## src/rtl/apb_noc_requester_ni.sv

```systemverilog
`timescale 1ns/1ps
`default_nettype none
// ============================================================================
// Module   : apb_noc_requester_ni
// Purpose  : Network-interface requester bridging a local APB requester to the
//            NI port of its mesh router. One APB transfer becomes one request
//            packet. The NI then waits for the matching response packet and
//            completes the APB ACCESS phase. A timeout guards against lost
//            responses. Only one transfer is outstanding at a time.
// Ports    : i_clk, i_arst_n            clock, async active-low reset
//            i_psel/i_penable/i_pwrite   APB control
//            i_paddr/i_pwdata            APB address / write data
//            o_pready/o_prdata/o_pslverr APB completion
//            o_txPacket/o_txValid/i_txReady  request stream to router
//            i_rxPacket/i_rxValid/o_rxReady  packet stream from router
//            o_dropPulse                 accepted rx packet was discarded
// Revision : 1.0  initial release
// ============================================================================
module apb_noc_requester_ni #(
  parameter int GRID_WIDTH       = 4,
  parameter int NI_ROW           = 0,
  parameter int NI_COL           = 0,
  parameter int ADDR_W           = 32,
  parameter int DATA_W           = 32,
  parameter int TIMEOUT_CYCLES   = 1023,
  // Packet width the NoC fabric is built for; must agree with the local width.
  parameter int NOC_PACKET_WIDTH = 75,
  localparam int COORD_W          = $clog2(GRID_WIDTH),
  localparam int APB_PACKET_WIDTH = 4*COORD_W + 3 + ADDR_W + DATA_W
) (
  input  logic                        i_clk,
  input  logic                        i_arst_n,
  input  logic                        i_psel,
  input  logic                        i_penable,
  input  logic                        i_pwrite,
  input  logic [ADDR_W-1:0]           i_paddr,
  input  logic [DATA_W-1:0]           i_pwdata,
  output logic                        o_pready,
  output logic [DATA_W-1:0]           o_prdata,
  output logic                        o_pslverr,
  output logic [APB_PACKET_WIDTH-1:0] o_txPacket,
  output logic                        o_txValid,
  input  logic                        i_txReady,
  input  logic [APB_PACKET_WIDTH-1:0] i_rxPacket,
  input  logic                        i_rxValid,
  output logic                        o_rxReady,
  output logic                        o_dropPulse
);

  // Packet field offsets (LSB first: dst, src, isRsp, write, err, addr, data)
  localparam int c_IS_RSP   = 4*COORD_W;
  localparam int c_WRITE    = 4*COORD_W + 1;
  localparam int c_ERR      = 4*COORD_W + 2;
  localparam int c_ADDR_LSB = 4*COORD_W + 3;
  localparam int c_DATA_LSB = c_ADDR_LSB + ADDR_W;

  localparam logic [2*COORD_W-1:0] c_SELF = {NI_ROW[COORD_W-1:0], NI_COL[COORD_W-1:0]};

  // Timeout counter; a zero limit disables the timeout entirely.
  localparam bit   c_TIMEOUT_EN = (TIMEOUT_CYCLES > 0);
  localparam int   c_CNT_W      = c_TIMEOUT_EN ? $clog2(TIMEOUT_CYCLES + 1) : 1;
  localparam int   c_CNT_LAST_I = c_TIMEOUT_EN ? TIMEOUT_CYCLES - 1 : 0;
  localparam logic [c_CNT_W-1:0] c_CNT_LAST = c_CNT_LAST_I[c_CNT_W-1:0];

  generate
    if (APB_PACKET_WIDTH != NOC_PACKET_WIDTH) begin : g_widthCheck
      $error("apb_noc_requester_ni: packet width does not match NoC packet width");
    end
  endgenerate

  typedef enum logic [1:0] {
    IDLE     = 2'd0,
    SEND     = 2'd1,
    WAIT_RSP = 2'd2,
    DONE     = 2'd3
  } state_t;

  state_t             r_state;
  logic [c_CNT_W-1:0] r_cnt;

  // Request fields are read back from the held tx packet, which stays
  // unchanged until the next transfer is captured.
  logic [2*COORD_W-1:0]        w_reqDst;
  logic [ADDR_W-1:0]           w_reqAddr;
  logic                        w_reqWrite;
  logic [2*COORD_W-1:0]        w_rxDst;
  logic [2*COORD_W-1:0]        w_rxSrc;
  logic [ADDR_W-1:0]           w_rxAddr;
  logic [DATA_W-1:0]           w_rxData;
  logic                        w_rxAccept;
  logic                        w_match;
  logic                        w_timeout;
  logic [APB_PACKET_WIDTH-1:0] w_reqPacket;
  logic                        w_unusedRxWrite;

  assign w_reqDst   = o_txPacket[2*COORD_W-1:0];
  assign w_reqAddr  = o_txPacket[c_ADDR_LSB +: ADDR_W];
  assign w_reqWrite = o_txPacket[c_WRITE];

  assign w_rxDst  = i_rxPacket[2*COORD_W-1:0];
  assign w_rxSrc  = i_rxPacket[4*COORD_W-1:2*COORD_W];
  assign w_rxAddr = i_rxPacket[c_ADDR_LSB +: ADDR_W];
  assign w_rxData = i_rxPacket[c_DATA_LSB +: DATA_W];
  // The response's write flag carries no information the NI needs.
  assign w_unusedRxWrite = i_rxPacket[c_WRITE];

  assign w_rxAccept = i_rxValid & o_rxReady;
  assign w_match    = w_rxAccept & (r_state == WAIT_RSP) & i_rxPacket[c_IS_RSP] &
                      (w_rxDst == c_SELF) & (w_rxSrc == w_reqDst) & (w_rxAddr == w_reqAddr);
  assign w_timeout  = c_TIMEOUT_EN & (r_cnt == c_CNT_LAST);

  // Destination comes from the top address bits; source is this tile.
  assign w_reqPacket = {i_pwdata, i_paddr, 1'b0, i_pwrite, 1'b0, c_SELF,
                        i_paddr[ADDR_W-1 -: 2*COORD_W]};

  always_ff @(posedge i_clk or negedge i_arst_n) begin
    if (!i_arst_n) begin
      r_state     <= IDLE;
      r_cnt       <= '0;
      o_pready    <= 1'b0;
      o_prdata    <= '0;
      o_pslverr   <= 1'b0;
      o_txPacket  <= '0;
      o_txValid   <= 1'b0;
      o_rxReady   <= 1'b0;
      o_dropPulse <= 1'b0;
    end else begin
      // Any accepted packet that does not complete the transfer is dropped.
      o_dropPulse <= w_rxAccept & ~w_match;
      // rx is stalled only while in DONE; overridden on the entry into DONE.
      o_rxReady   <= 1'b1;
      case (r_state)
        IDLE: begin
          if (i_psel && i_penable) begin
            o_txPacket <= w_reqPacket;
            o_txValid  <= 1'b1;
            r_state    <= SEND;
          end
        end
        SEND: begin
          if (i_txReady) begin
            o_txValid <= 1'b0;
            r_cnt     <= '0;
            r_state   <= WAIT_RSP;
          end
        end
        WAIT_RSP: begin
          if (w_match) begin
            o_prdata  <= w_reqWrite ? '0 : w_rxData;
            o_pslverr <= i_rxPacket[c_ERR];
            o_pready  <= 1'b1;
            o_rxReady <= 1'b0;
            r_state   <= DONE;
          end else if (w_timeout) begin
            o_prdata  <= '0;
            o_pslverr <= 1'b1;
            o_pready  <= 1'b1;
            o_rxReady <= 1'b0;
            r_state   <= DONE;
          end else if (r_cnt != {c_CNT_W{1'b1}}) begin
            r_cnt <= r_cnt + c_CNT_W'(1);
          end
        end
        DONE: begin
          o_pready  <= 1'b0;
          o_prdata  <= '0;
          o_pslverr <= 1'b0;
          r_state   <= IDLE;
        end
        default: r_state <= IDLE;
      endcase
    end
  end

endmodule
`default_nettype wire
```

## config.mk

```make
export PLATFORM = ihp-sg13g2
export DESIGN_NAME = apb_noc_requester_ni
export DESIGN_NICKNAME = d
export VERILOG_FILES = /design/src/rtl/apb_noc_requester_ni.sv
export SDC_FILE = /design/constraint.sdc
export NUM_CORES = 1
export LEC_CHECK = 0
export BUFFER_PORTS_ARGS = -buffer_cell sg13g2_buf_2
export CORE_UTILIZATION = 50
export DETAILED_ROUTE_END_ITERATION = 7
export PLACE_DENSITY = 0.82
export SLEW_MARGIN = 20
export SYNTH_ARGS = -nofsm -noshare
export SYNTH_HDL_FRONTEND = slang
export SYNTH_SLANG_ARGS = --single-unit
```

## constraint.sdc

```tcl
create_clock -name i_clk -period 1.77 [get_ports i_clk]
set_input_delay 0.177 -clock i_clk [delete_from_list [all_inputs] [get_ports i_clk]]
set_output_delay 0.177 -clock i_clk [all_outputs]
set_load 0.005 [all_outputs]
```

## ihp-sg13g2_excerpts/config.mk

```make
# Some lines of ihp-sg13g2/config.mk
# The design's config.mk overrides what is set with ?=.
export DONT_USE_CELLS += \
sg13g2_lgcp_1 \
sg13g2_sighold \
sg13g2_slgcp_1 \
sg13g2_dfrbp_2
export CORE_MARGIN ?= 17.5
export PLACE_DENSITY ?= 0.65
export MIN_ROUTING_LAYER    ?= Metal2
export MAX_ROUTING_LAYER    ?= Metal5
```

## ihp-sg13g2_excerpts/tech.lef

```lef
# Some lines of ihp-sg13g2/lef/sg13g2_tech.lef
LAYER Metal2
  TYPE ROUTING ;
  DIRECTION VERTICAL ;
  PITCH 0.48 ;
  WIDTH 0.20 ;
END Metal2
LAYER Metal3
  TYPE ROUTING ;
  DIRECTION HORIZONTAL ;
  PITCH 0.42 ;
  WIDTH 0.20 ;
END Metal3
LAYER Metal4
  TYPE ROUTING ;
  DIRECTION VERTICAL ;
  PITCH 0.48 ;
  WIDTH 0.20 ;
END Metal4
LAYER Metal5
  TYPE ROUTING ;
  DIRECTION HORIZONTAL ;
  PITCH 0.42 ;
  WIDTH 0.20 ;
END Metal5
# Some lines of ihp-sg13g2/lef/sg13g2_stdcell.lef
SITE CoreSite
  CLASS CORE ;
  SIZE 0.48 BY 3.78 ;
END CoreSite
```

## ihp-sg13g2_excerpts/setRC.tcl

```tcl
# Some lines of ihp-sg13g2/setRC.tcl
# Resistance in kohm and capacitance in pF, per um of wire. Final timing uses extracted values instead.
set_layer_rc -layer Metal2 -resistance 2.53519E-03 -capacitance 1.69121E-04
set_layer_rc -layer Metal3 -resistance 1.54329E-03 -capacitance 1.82832E-04
set_layer_rc -layer Metal4 -resistance 6.31424E-04 -capacitance 1.66454E-04
set_layer_rc -layer Metal5 -resistance 6.84051E-04 -capacitance 8.57431E-05
set_wire_rc -signal -resistance 2.07259E-03 -capacitance 1.73072E-04
set_wire_rc -clock -resistance 2.48603E-03 -capacitance 1.44812E-04
```

## ihp-sg13g2_excerpts/cells.lib

```liberty
/* Excerpt of the cell library that the flow read, with its values unchanged. It holds, for a
   selection of cell families, the type with the most instances after synthesis. It also covers part
   of the worst setup path after layout. Some of that path's arcs have their delay table, with only
   the index points near the path's slews and loads. Other cells, attributes and tables are omitted.
   */
/* ihp-sg13g2/lib/sg13g2_stdcell_typ_1p20V_25C.lib */
library (sg13g2_stdcell_typ_1p20V_25C) {
  delay_model : table_lookup;
  capacitive_load_unit (1,pf);
  leakage_power_unit : "1pW";
  time_unit : "1ns";
  voltage_unit : "1V";
  input_threshold_pct_fall : 50;
  input_threshold_pct_rise : 50;
  nom_temperature : 25;
  nom_voltage : 1.2;
  output_threshold_pct_fall : 50;
  output_threshold_pct_rise : 50;
  slew_lower_threshold_pct_fall : 20;
  slew_lower_threshold_pct_rise : 20;
  slew_upper_threshold_pct_fall : 80;
  slew_upper_threshold_pct_rise : 80;
  operating_conditions (sg13g2_stdcell_typ_1p20V_25C) {
    process : 1;
    temperature : 25;
    voltage : 1.2;
  }
  lu_table_template (TIMING_DELAY_7x7ds1) {
    variable_1 : input_net_transition;
    variable_2 : total_output_net_capacitance;
  }
  cell (sg13g2_buf_8) {
    area : 23.5872;
    pin (X) {
      direction : "output";
      function : "A";
      timing () {
        related_pin : "A";
        timing_sense : positive_unate;
        timing_type : combinational;
        cell_rise (TIMING_DELAY_7x7ds1) {
          index_1 ("0.0186, 0.0966, 0.174, 0.3294");
          index_2 ("0.001, 0.1872, 0.312");
          values ( \
            "0.0558704, 0.128711, 0.172578", \
            "0.0936785, 0.167695, 0.211413", \
            "0.118276, 0.194256, 0.23788", \
            "0.153844, 0.234287, 0.277558" \
          );
        }
      }
    }
    pin (A) {
      direction : "input";
      capacitance : 0.00856578;
    }
  }
  cell (sg13g2_dfrbpq_1) {
    area : 48.9888;
    cell_leakage_power : 510.516;
    pin (Q) {
      direction : "output";
      function : "IQ";
      timing () {
        related_pin : "CLK";
        timing_sense : non_unate;
        timing_type : rising_edge;
        cell_rise (TIMING_DELAY_7x7ds1) {
          index_1 ("0.0186, 0.0966");
          index_2 ("0.0234, 0.039");
          values ( \
            "0.221556, 0.264872", \
            "0.259702, 0.303134" \
          );
        }
      }
    }
    pin (CLK) {
      direction : "input";
      capacitance : 0.00276968;
    }
    pin (D) {
      direction : "input";
      capacitance : 0.00141962;
    }
    pin (RESET_B) {
      direction : "input";
      capacitance : 0.00508666;
    }
    ff (IQ,IQN) {
      clear : "RESET_B'";
      clocked_on : "CLK";
      next_state : "D";
    }
  }
  cell (sg13g2_inv_1) {
    area : 5.4432;
    cell_leakage_power : 63.0032;
    pin (Y) {
      direction : "output";
      function : "!(A)";
    }
    pin (A) {
      direction : "input";
      capacitance : 0.00286745;
    }
  }
  cell (sg13g2_mux2_1) {
    area : 18.144;
    cell_leakage_power : 246.339;
    pin (X) {
      direction : "output";
      function : "(!S*A0)+(S*A1)";
    }
    pin (A0) {
      direction : "input";
      capacitance : 0.00278055;
    }
    pin (A1) {
      direction : "input";
      capacitance : 0.00288461;
    }
    pin (S) {
      direction : "input";
      capacitance : 0.00505031;
    }
  }
  cell (sg13g2_nand2_2) {
    area : 10.8864;
    pin (Y) {
      direction : "output";
      function : "!(A*B)";
      timing () {
        related_pin : "B";
        timing_sense : negative_unate;
        timing_type : combinational;
        cell_fall (TIMING_DELAY_7x7ds1) {
          index_1 ("0.0186, 0.0966");
          index_2 ("0.001, 0.0468, 0.078");
          values ( \
            "0.0335398, 0.133185, 0.199677", \
            "0.0573555, 0.170153, 0.237361" \
          );
        }
      }
    }
    pin (A) {
      direction : "input";
      capacitance : 0.00559162;
    }
    pin (B) {
      direction : "input";
      capacitance : 0.00571313;
    }
  }
  cell (sg13g2_nor4_2) {
    area : 21.7728;
    pin (Y) {
      direction : "output";
      function : "!(A+B+C+D)";
      timing () {
        related_pin : "B";
        timing_sense : negative_unate;
        timing_type : combinational;
        cell_rise (TIMING_DELAY_7x7ds1) {
          index_1 ("0.0186, 0.0966");
          index_2 ("0.001, 0.0468, 0.078");
          values ( \
            "0.106402, 0.381209, 0.565723", \
            "0.131772, 0.407908, 0.592791" \
          );
        }
      }
    }
    pin (A) {
      direction : "input";
      capacitance : 0.00575888;
    }
    pin (B) {
      direction : "input";
      capacitance : 0.00571716;
    }
    pin (C) {
      direction : "input";
      capacitance : 0.00567206;
    }
    pin (D) {
      direction : "input";
      capacitance : 0.00553397;
    }
  }
  cell (sg13g2_o21ai_1) {
    area : 9.072;
    pin (Y) {
      direction : "output";
      function : "!((A1+A2)*B1)";
      timing () {
        related_pin : "A2";
        timing_sense : negative_unate;
        timing_type : combinational;
        cell_rise (TIMING_DELAY_7x7ds1) {
          index_1 ("0.0186, 0.0966, 0.174");
          index_2 ("0.001, 0.0234, 0.039");
          values ( \
            "0.0584838, 0.216364, 0.323736", \
            "0.0878974, 0.251992, 0.359716", \
            "0.108542, 0.286795, 0.394957" \
          );
        }
      }
    }
    pin (A1) {
      direction : "input";
      capacitance : 0.00337155;
    }
    pin (A2) {
      direction : "input";
      capacitance : 0.0033406;
    }
    pin (B1) {
      direction : "input";
      capacitance : 0.00320963;
    }
  }
  cell (sg13g2_or3_1) {
    area : 12.7008;
    pin (X) {
      direction : "output";
      function : "(A+B+C)";
      timing () {
        related_pin : "B";
        timing_sense : positive_unate;
        timing_type : combinational;
        cell_fall (TIMING_DELAY_7x7ds1) {
          index_1 ("0.0186, 0.0966, 0.174");
          index_2 ("0.001, 0.0234");
          values ( \
            "0.128107, 0.203094", \
            "0.156272, 0.231527", \
            "0.177169, 0.254006" \
          );
        }
      }
    }
    pin (A) {
      direction : "input";
      capacitance : 0.00259423;
    }
    pin (B) {
      direction : "input";
      capacitance : 0.00252763;
    }
    pin (C) {
      direction : "input";
      capacitance : 0.00240308;
    }
  }
  cell (sg13g2_xnor2_1) {
    area : 14.5152;
    pin (Y) {
      direction : "output";
      function : "!(A^B)";
      timing () {
        related_pin : "B";
        timing_sense : non_unate;
        timing_type : combinational;
        cell_rise (TIMING_DELAY_7x7ds1) {
          index_1 ("0.0966, 0.174");
          index_2 ("0.001, 0.0234");
          values ( \
            "0.0754391, 0.216223", \
            "0.0931871, 0.250497" \
          );
        }
      }
    }
    pin (A) {
      direction : "input";
      capacitance : 0.00562179;
    }
    pin (B) {
      direction : "input";
      capacitance : 0.00508831;
    }
  }
}
```

After elaboration in Yosys (flattened, before gate mapping)
Index checks and enable logic that the tools add are counted.
{"block": "word_totals", "ff_bits": 118, "latchBits": 0, "ram_bits": 0, "romBits": 0, "input_bits": 146, "out_inout_bits": 112, "wordCells": 67, "mem_count": 0}
{"block": "classes", "add_sub_neg": 1, "multipliers": 0, "div_mod_pow": 0, "n_lt_le_gt_ge": 0, "eq_ne": 13, "shift": 0, "n_mux": 25, "bitwise_logic": 8, "n_reduce_logical": 11}
{"operator": "$mux W32", "n": 3}
{"operator": "$pmux W32 S2", "n": 1}
{"operator": "$mux W10", "n": 4}
{"operator": "$eq A32 B32 Y1", "n": 1}
{"operator": "$pmux W10 S2", "n": 1}
{"operator": "$add A10 B1 Y10 const B", "n": 1}
{"operator": "$eq A10 B10 Y1 const B", "n": 1}
{"operator": "$ne A10 B10 Y1 const B", "n": 1}
{"operator": "$mux W1", "n": 8}
{"operator": "$mux W2", "n": 4}
{"operator": "$ne A2 B2 Y1 const B", "n": 4}
{"operator": "$pmux W2 S4", "n": 1}
{"operator": "$and A1 B1 Y1", "n": 7}
{"operator": "$pmux W1 S2", "n": 3}
{"operator": "$reduce_and A3 Y1", "n": 2}
{"operator": "$reduce_bool A2 Y1", "n": 3}
{"operator": "$reduce_and A5 Y1", "n": 1}
{"operator": "$eq A2 B2 Y1 const B", "n": 2}
{"operator": "$eq A4 B4 Y1", "n": 1}
{"operator": "$logic_not A4 Y1", "n": 1}
{"operator": "$reduce_and A2 Y1", "n": 2}
{"operator": "$ne A3 B3 Y1 const B", "n": 1}
{"operator": "$eq A2 B1 Y1 const B", "n": 1}
{"operator": "$logic_not A2 Y1", "n": 1}
{"operator": "3 further kinds", "n": 3}

Logic depth before layout (Yosys ltp)
{"block": "logic_depth", "word_depth": 8, "depth_mapped": 10, "depth_no_buf": 6}

Worst setup path before layout
Ideal clock, no wire load.
{"block": "synth_path", "path_type": "reg-to-reg", "from": "reg o_txPacket[40]", "to": "reg o_prdata[0]", "setup_ns": 0.126, "arrival_ns": 1.269, "required_ns": 1.644, "slack_ns": 0.375, "stages_incl_launch_ff": 10, "path_buffers": 3, "period_less_slack_ns": 1.395, "cell_sequence": "dfrbpq_1 > xor2_1 > nor4_1 > nand4_1 > or4_1 > buf_2 > or3_1 > buf_8 > buf_16 > o21ai_1"}
{"block": "synth_between", "elab_chain_cells": 4, "elab_cells_between_ends": 6, "cone_classes": "2 x eq/ne; 2 x mux; 1 x bitwise; 1 x reduce/logical"}
{"item": "from (decl)", "line_no": "41", "source": "output logic [APB_PACKET_WIDTH-1:0] o_txPacket,"}
{"item": "from (signal assigned)", "line_no": "135", "source": "o_txPacket <= w_reqPacket;"}
{"item": "$eq A32 B32 Y1 (*)", "line_no": "109", "source": "(w_rxDst == c_SELF) & (w_rxSrc == w_reqDst) & (w_rxAddr == w_reqAddr);"}
{"item": "$and A1 B1 Y1 (*)", "line_no": "109"}
{"item": "$mux W32 or $ne A3 B3 Y1 (tied branches)"}
{"item": "$pmux W32 S2 or $reduce_and A2 Y1 (tied branches)"}
{"item": "to (signal assigned)", "line_no": "149", "source": "o_prdata <= w_reqWrite ? '0 : w_rxData;"}
{"item": "to (decl)", "line_no": "39", "source": "output logic [DATA_W-1:0] o_prdata,"}
Mark *: on every way between the ends. The rest lies on a longest branch, timed or not.
A chain may end at the register's enable or synchronous reset.

Worst setup path after layout
{"block": "layout_path", "from": "reg o_txPacket[28]", "to": "reg o_prdata[26]"}
The elaborated chain is that of the path after synthesis.

The excerpt's cells in the synthesized netlist
{"lib_cell": "dfrbpq_1", "n": 114, "area_um2": 5584.7}
{"lib_cell": "inv_1", "n": 74, "area_um2": 402.8}
{"lib_cell": "mux2_1", "n": 60, "area_um2": 1088.6}
{"lib_cell": "o21ai_1", "n": 50, "area_um2": 453.6}
{"lib_cell": "xnor2_1", "n": 14, "area_um2": 203.2}
{"lib_cell": "buf_8", "n": 6, "area_um2": 141.5}
{"lib_cell": "or3_1", "n": 5, "area_um2": 63.5}
{"lib_cell": "nor4_2", "n": 2, "area_um2": 43.5}
{"lib_cell": "nand2_2", "n": 1, "area_um2": 10.9}
{"lib_cell": "types not in the excerpt (26)", "n": 278, "area_um2": 2804.8}
{"lib_cell": "all cells", "n": 604, "area_um2": 10797.2}

Worst setup path after layout, arc by arc
Loads are pin plus wire capacitance. Wire resistance can move a delay away from a plain table lookup.
{"block": "layout_path_start", "path_type": "reg-to-reg", "launch_clk_at_ns": 0.3641}
{"lib_cell": "dfrbpq_1", "pins": "CLK->Q", "edges": "rise->rise", "wire_delay_in_ns": 0.0000, "in_slew_ns": 0.0306, "load_pF": 0.0292, "cell_delay_ns": 0.2435}
{"lib_cell": "xnor2_1", "pins": "B->Y", "edges": "rise->rise", "wire_delay_in_ns": 0.0005, "in_slew_ns": 0.1243, "load_pF": 0.0222, "cell_delay_ns": 0.2205}
{"lib_cell": "nand3_1", "pins": "C->Y", "edges": "rise->fall", "wire_delay_in_ns": 0.0007, "in_slew_ns": 0.2142, "load_pF": 0.0073, "cell_delay_ns": 0.1498}
{"lib_cell": "nor4_2", "pins": "B->Y", "edges": "fall->rise", "wire_delay_in_ns": 0.0001, "in_slew_ns": 0.0957, "load_pF": 0.0094, "cell_delay_ns": 0.1820}
{"lib_cell": "buf_8", "pins": "A->X", "edges": "rise->rise", "wire_delay_in_ns": 0.0001, "in_slew_ns": 0.1433, "load_pF": 0.0332, "cell_delay_ns": 0.1212}
{"lib_cell": "nand2_2", "pins": "B->Y", "edges": "rise->fall", "wire_delay_in_ns": 0.0014, "in_slew_ns": 0.0346, "load_pF": 0.0062, "cell_delay_ns": 0.0500}
{"lib_cell": "or3_1", "pins": "B->X", "edges": "fall->fall", "wire_delay_in_ns": 0.0000, "in_slew_ns": 0.0503, "load_pF": 0.0101, "cell_delay_ns": 0.1702}
{"lib_cell": "buf_2", "pins": "A->X", "edges": "fall->fall", "wire_delay_in_ns": 0.0000, "in_slew_ns": 0.0545, "load_pF": 0.0158, "cell_delay_ns": 0.0977}
{"lib_cell": "buf_1", "pins": "A->X", "edges": "fall->fall", "wire_delay_in_ns": 0.0002, "in_slew_ns": 0.0370, "load_pF": 0.0401, "cell_delay_ns": 0.1527}
{"lib_cell": "o21ai_1", "pins": "A2->Y", "edges": "fall->rise", "wire_delay_in_ns": 0.0012, "in_slew_ns": 0.1292, "load_pF": 0.0069, "cell_delay_ns": 0.1412}
{"block": "layout_path_end", "arrival_ns": 1.8971, "required_ns": 1.9819, "slack_ns": 0.0848}

==> results <==
- Clock-pin slew was measured on the worst setup and hold paths at around 30 ps.
- The finished layout holds between 1k and 1.5k standard cells, fillers aside.
- Data on the critical path arrives at its endpoint at ~1900 ps.
- The amount of wire on Metal4 after detailed routing is 1.68 mm.
- In this run the static leakage power is about 0.48 µW.
- With fillers left out, the area of the finished cells amounts to 16,100 µm².
- The share of the cycle needed by the critical path after routing is between 90% and 100%.
- The number of distinct standard cells referenced by the synthesized netlist is 35.
- The CTS tree is built.
- The nature of the critical path startpoint is a register.
- The number of storage elements in the synthesis netlist is ~110.
- Tracing the worst setup path back leads to its startpoint at o_txPacket[28].
- Hold timing on the final database bottoms out at a slack of around 12 ps.
- The via count of the first global-routing pass is 6,079.
- The share of the yosys chip area belonging to registers is roughly half.
- The path class of the tightest hold or removal check is input port to register.
- The flow inserted 0 tap cells.
- The wire length the detailed router placed on Metal2 is 17.9 mm.
- The later-pin clock latency in the skew report is 360 ps.
- The signal on the critical path passes through xnor2_1, nand3_1, nor4_2, buf_8, nand2_2, or3_1, buf_2, buf_1, o21ai_1.
- The number of buffers added by the clock tree synthesis step is 49.
- The die covers between 30,000 and 40,000 µm².
- The checks that failed: fanout limit.
- The wire length reported by the detailed router is 32.1 mm.
- The internal power contribution is around 8600 µW.
- Setup repair after global routing left no endpoint under its margin.
- The tool flagged a number of max-cap violations equal to 0.
- The largest net degree at the start of global routing is 17.
- The diode insertion count for antenna repair is 0.
- The area overhead of the layout relative to synthesis is 49.6%.
- The height of the die is 182 µm.
- Once placement completed, the tool counted placed cells totaling 893.
- For the final routed database, the setup TNS stands at 0 ps.
- In this run the tightest slew margin relative to its limit is 83.5%.
- The critical register-to-register path startpoint is o_txPacket[28].
- The cell area that synthesis handed to floorplanning was 10,800 µm².
- Clock tree synthesis selected as its root buffer the cell buf_8.
- By startpoint and endpoint, the worst setup path is classified as register to register.
- The average wire per cell in the routed design is about 31 µm.
- The clock share of power is 33.8%.
- The global-route usage over all layers is between 10% and 20%.
- The core outline area is 21,000 µm².
- The violation count after the first detailed-route iteration is around 470.
- On the worst path, the slowest cell contributes a delay of 240 ps.
- The remaining routing DRC violations is 0.
- The top fanout value on the critical path is 7.
- Synthesis handed over a netlist of 604 instances.
- The startpoint of the lowest-slack hold path is i_paddr[19].
- The detailed-route vias per instance is 6.01.
- The clock passes through at most 3 buffers.
- For this run, the number of Yosys warnings is 1.
- The clock net in this run drives a total of ~110 sinks.
- For the pin with the worst max-slew slack, the measured transition is about 410 ps.
- The die width is 182 µm.
- The max-fanout violation count is 1.
- Routability-driven placement finished with a final weighted congestion of 0.610.
- The initial antenna violation count is 0.
- The cell with the largest stage delay on the worst path is dfrbpq_1.
- In the detailed route, the total length drawn on Metal3 is 12.5 mm.
- The first-pass GRT wire length is 46.3 mm.
- The power density normalized to cell area is between 600 and 700 nW/µm².
- The analysis attributes to net switching a power of 2630 µW.
- The mean post-synth cell area is 17.9 µm².
- The final count of negative-setup-slack endpoints is 0.
- STA classifies the critical path endpoint as a register.
- During I/O placement, the number of pins put on the boundary was 258.
- The most common cell after layout, fill and taps aside is buf_2.
- The peak supply drop is 7.94 mV.
- In this run the critical register-to-register path is captured at o_prdata[26].
- The end point of the critical path is o_prdata[26].
- Of the cells placed in the final design, the portion with a size suffix greater than 1 is 31.5%.
- The flow ran to the end, but the final reports show violations.
- The count of nets after finishing is 1,170.
- The switching share of power is a little under a quarter.
- The maximum clock skew at final layout is 10.9 ps.
- The initial utilization of the core area, before any placement, comes to between 50% and 60%.
- The first detailed-routing pass ran for 4 iterations.
- Counting cells, the worst reg-to-reg path comes to 9.
- The share of total power dissipated in combinational logic is 20.9%.
- Sequential cells burn 45.2% of the power.
- In the layout the commonest cells are buf_2 (259), dfrbpq_1 (114), inv_1 (88), dlygate4sd3_1 (79), buf_1 (70).
- The worst path in the final design needs a cycle of 1690 ps, including I/O delays and setup.
- The remaining antenna violation count is 0.
- The setup slack of the worst register-to-register path is 80 ps.
- Input and output buffers added on the ports amount to 250.
- The H-tree generated during clock tree synthesis spans 5 levels.
- The timing-limited maximum frequency is 593 MHz.
- The final max-slew violation count was 0.
- The data required time of the critical path is 1980 ps.
- The detailed-placement wirelength estimate is roughly 21 mm.
- The total congestion overflow after global routing is 0.
- The number of placement rows is 38.
- The detailed router placed 6,222 vias in this run.
- The number of endpoints with negative hold slack in the final report is 0.
- The post-detailed-placement cell area is 13,200 µm².
[sequential cells by signal, summed over array words and instances (netlist names)]
| signal | flops |
|---|---|
| o_rxReady | 1 |
| o_pready | 1 |
| r_cnt | 10 |
| o_txPacket | 65 |
| o_pslverr | 1 |
| o_dropPulse | 1 |
| o_prdata | 32 |
| r_state | 2 |
| o_txValid | 1 |
[layout make-up]
type                    instances  area, µm²
inverters                      74        403
flip-flops and latches        114       5580
multi-input cells             361       4180
clock buffers                  49       1500
clock inverters                14       76.2
repair buffers                418       4360
fillers                       782       4880
tie cells                       6       43.5
[per-stage QoR]
stage | setup WS (ps) | util [%] | power [µW]
2_1_floorplan | 375 | - | 6020
3_3_place_gp | 100 | 63.0 | 7080
3_5_place_dp | 93.9 | 63.0 | 7140
4_1_cts | 108 | 76.2 | 11000
5_1_grt | 5.53 | 76.8 | 11600
6_report | 84.8 | 76.8 | 11200
[power by group through the flow]
stage,Sequential [µW],Clock [µW],Combinational (µW)
3_3_place_gp,5010,0,2070
6_report,5070,3790,2350
5_1_grt,5130,3940,2500
2_1_floorplan,4930,0,1090
4_1_cts,5020,3770,2220
3_5_place_dp,5030,0,2110
[cell usage after synthesis]
| library cell | number | area share (%) |
|---|---|---|
| xnor2_1 | 14 | 1.9 |
| nand2_2 | 1 | 0.10 |
| buf_2 | 6 | 0.50 |
| a22oi_1 | 8 | 0.80 |
| a221oi_1 | 36 | 4.8 |
| buf_4 | 1 | 0.13 |
| nor2b_1 | 10 | 0.84 |
| xor2_1 | 10 | 1.3 |
| a21oi_1 | 5 | 0.42 |
| or3_1 | 5 | 0.59 |
| nor4_1 | 7 | 0.71 |
| nor2_2 | 2 | 0.20 |
| a21oi_2 | 1 | 0.13 |
| or3_2 | 1 | 0.13 |
| dfrbpq_1 | 114 | 52 |
| buf_16 | 3 | 1.3 |
| nor2_1 | 44 | 3.0 |
| nand3_1 | 16 | 1.3 |
| tielo | 1 | 0.067 |
| mux2_2 | 1 | 0.18 |
| nor4_2 | 2 | 0.40 |
| a21o_1 | 3 | 0.35 |
| buf_8 | 6 | 1.3 |
| or4_1 | 1 | 0.13 |
| nand4_1 | 11 | 1.1 |
| and2_1 | 3 | 0.25 |
| inv_1 | 74 | 3.7 |
| mux2_1 | 60 | 10 |
| nor3_1 | 39 | 3.3 |
| or2_1 | 8 | 0.67 |
| nand2b_1 | 8 | 0.67 |
| o21ai_1 | 50 | 4.2 |
| buf_1 | 38 | 2.6 |
| nand2_1 | 14 | 0.94 |
| and4_1 | 1 | 0.13 |
[layer usage]
metal,up-vias,part of all wire [%],track usage (%)
Metal4,3,5.3,0.503
Metal5,-,0.031,0
Metal3,280,39,17.3
Metal2,2912,56,34.2
Metal1,3027,-,-
[timing repair]
item	4_1_cts	5_1_grt
hold endpoints to repair	73	6
setup endpoints to repair	0	39
gates resized for setup	0	4
setup buffers	0	1
hold buffers	73	6
[worst min-delay path by stage]
stage,end,depth (start not counted)
3_3_place_gp,o_pready,2
6_report,o_txPacket[30],2
5_1_grt,o_txPacket[28],2
3_5_place_dp,o_txPacket[66],1
2_1_floorplan,o_dropPulse,0
4_1_cts,o_txPacket[35],2
[worst max-delay path, delay by kind of cell (launching register included)]
| family | cells | cell delay [ps] |
|---|---|---|
| simple gates | 4 | 550 |
| buf+inv | 3 | 370 |
| compound gates | 1 | 140 |
| xor+xnor | 1 | 220 |
| flops | 1 | 240 |
[cells by family after synthesis]
group / Yosys count / synth area share (%)
AO/OA/AOI/OAI: 103 / 10.8
other: 1 / 0.0672
XOR/XNOR: 24 / 3.23
multiplexers: 61 / 10.3
buffers and inverters: 128 / 9.49
flip-flops: 114 / 51.7
AND/OR/NAND/NOR: 173 / 14.5
No activity file was read; power rests on OpenSTA's default activity.
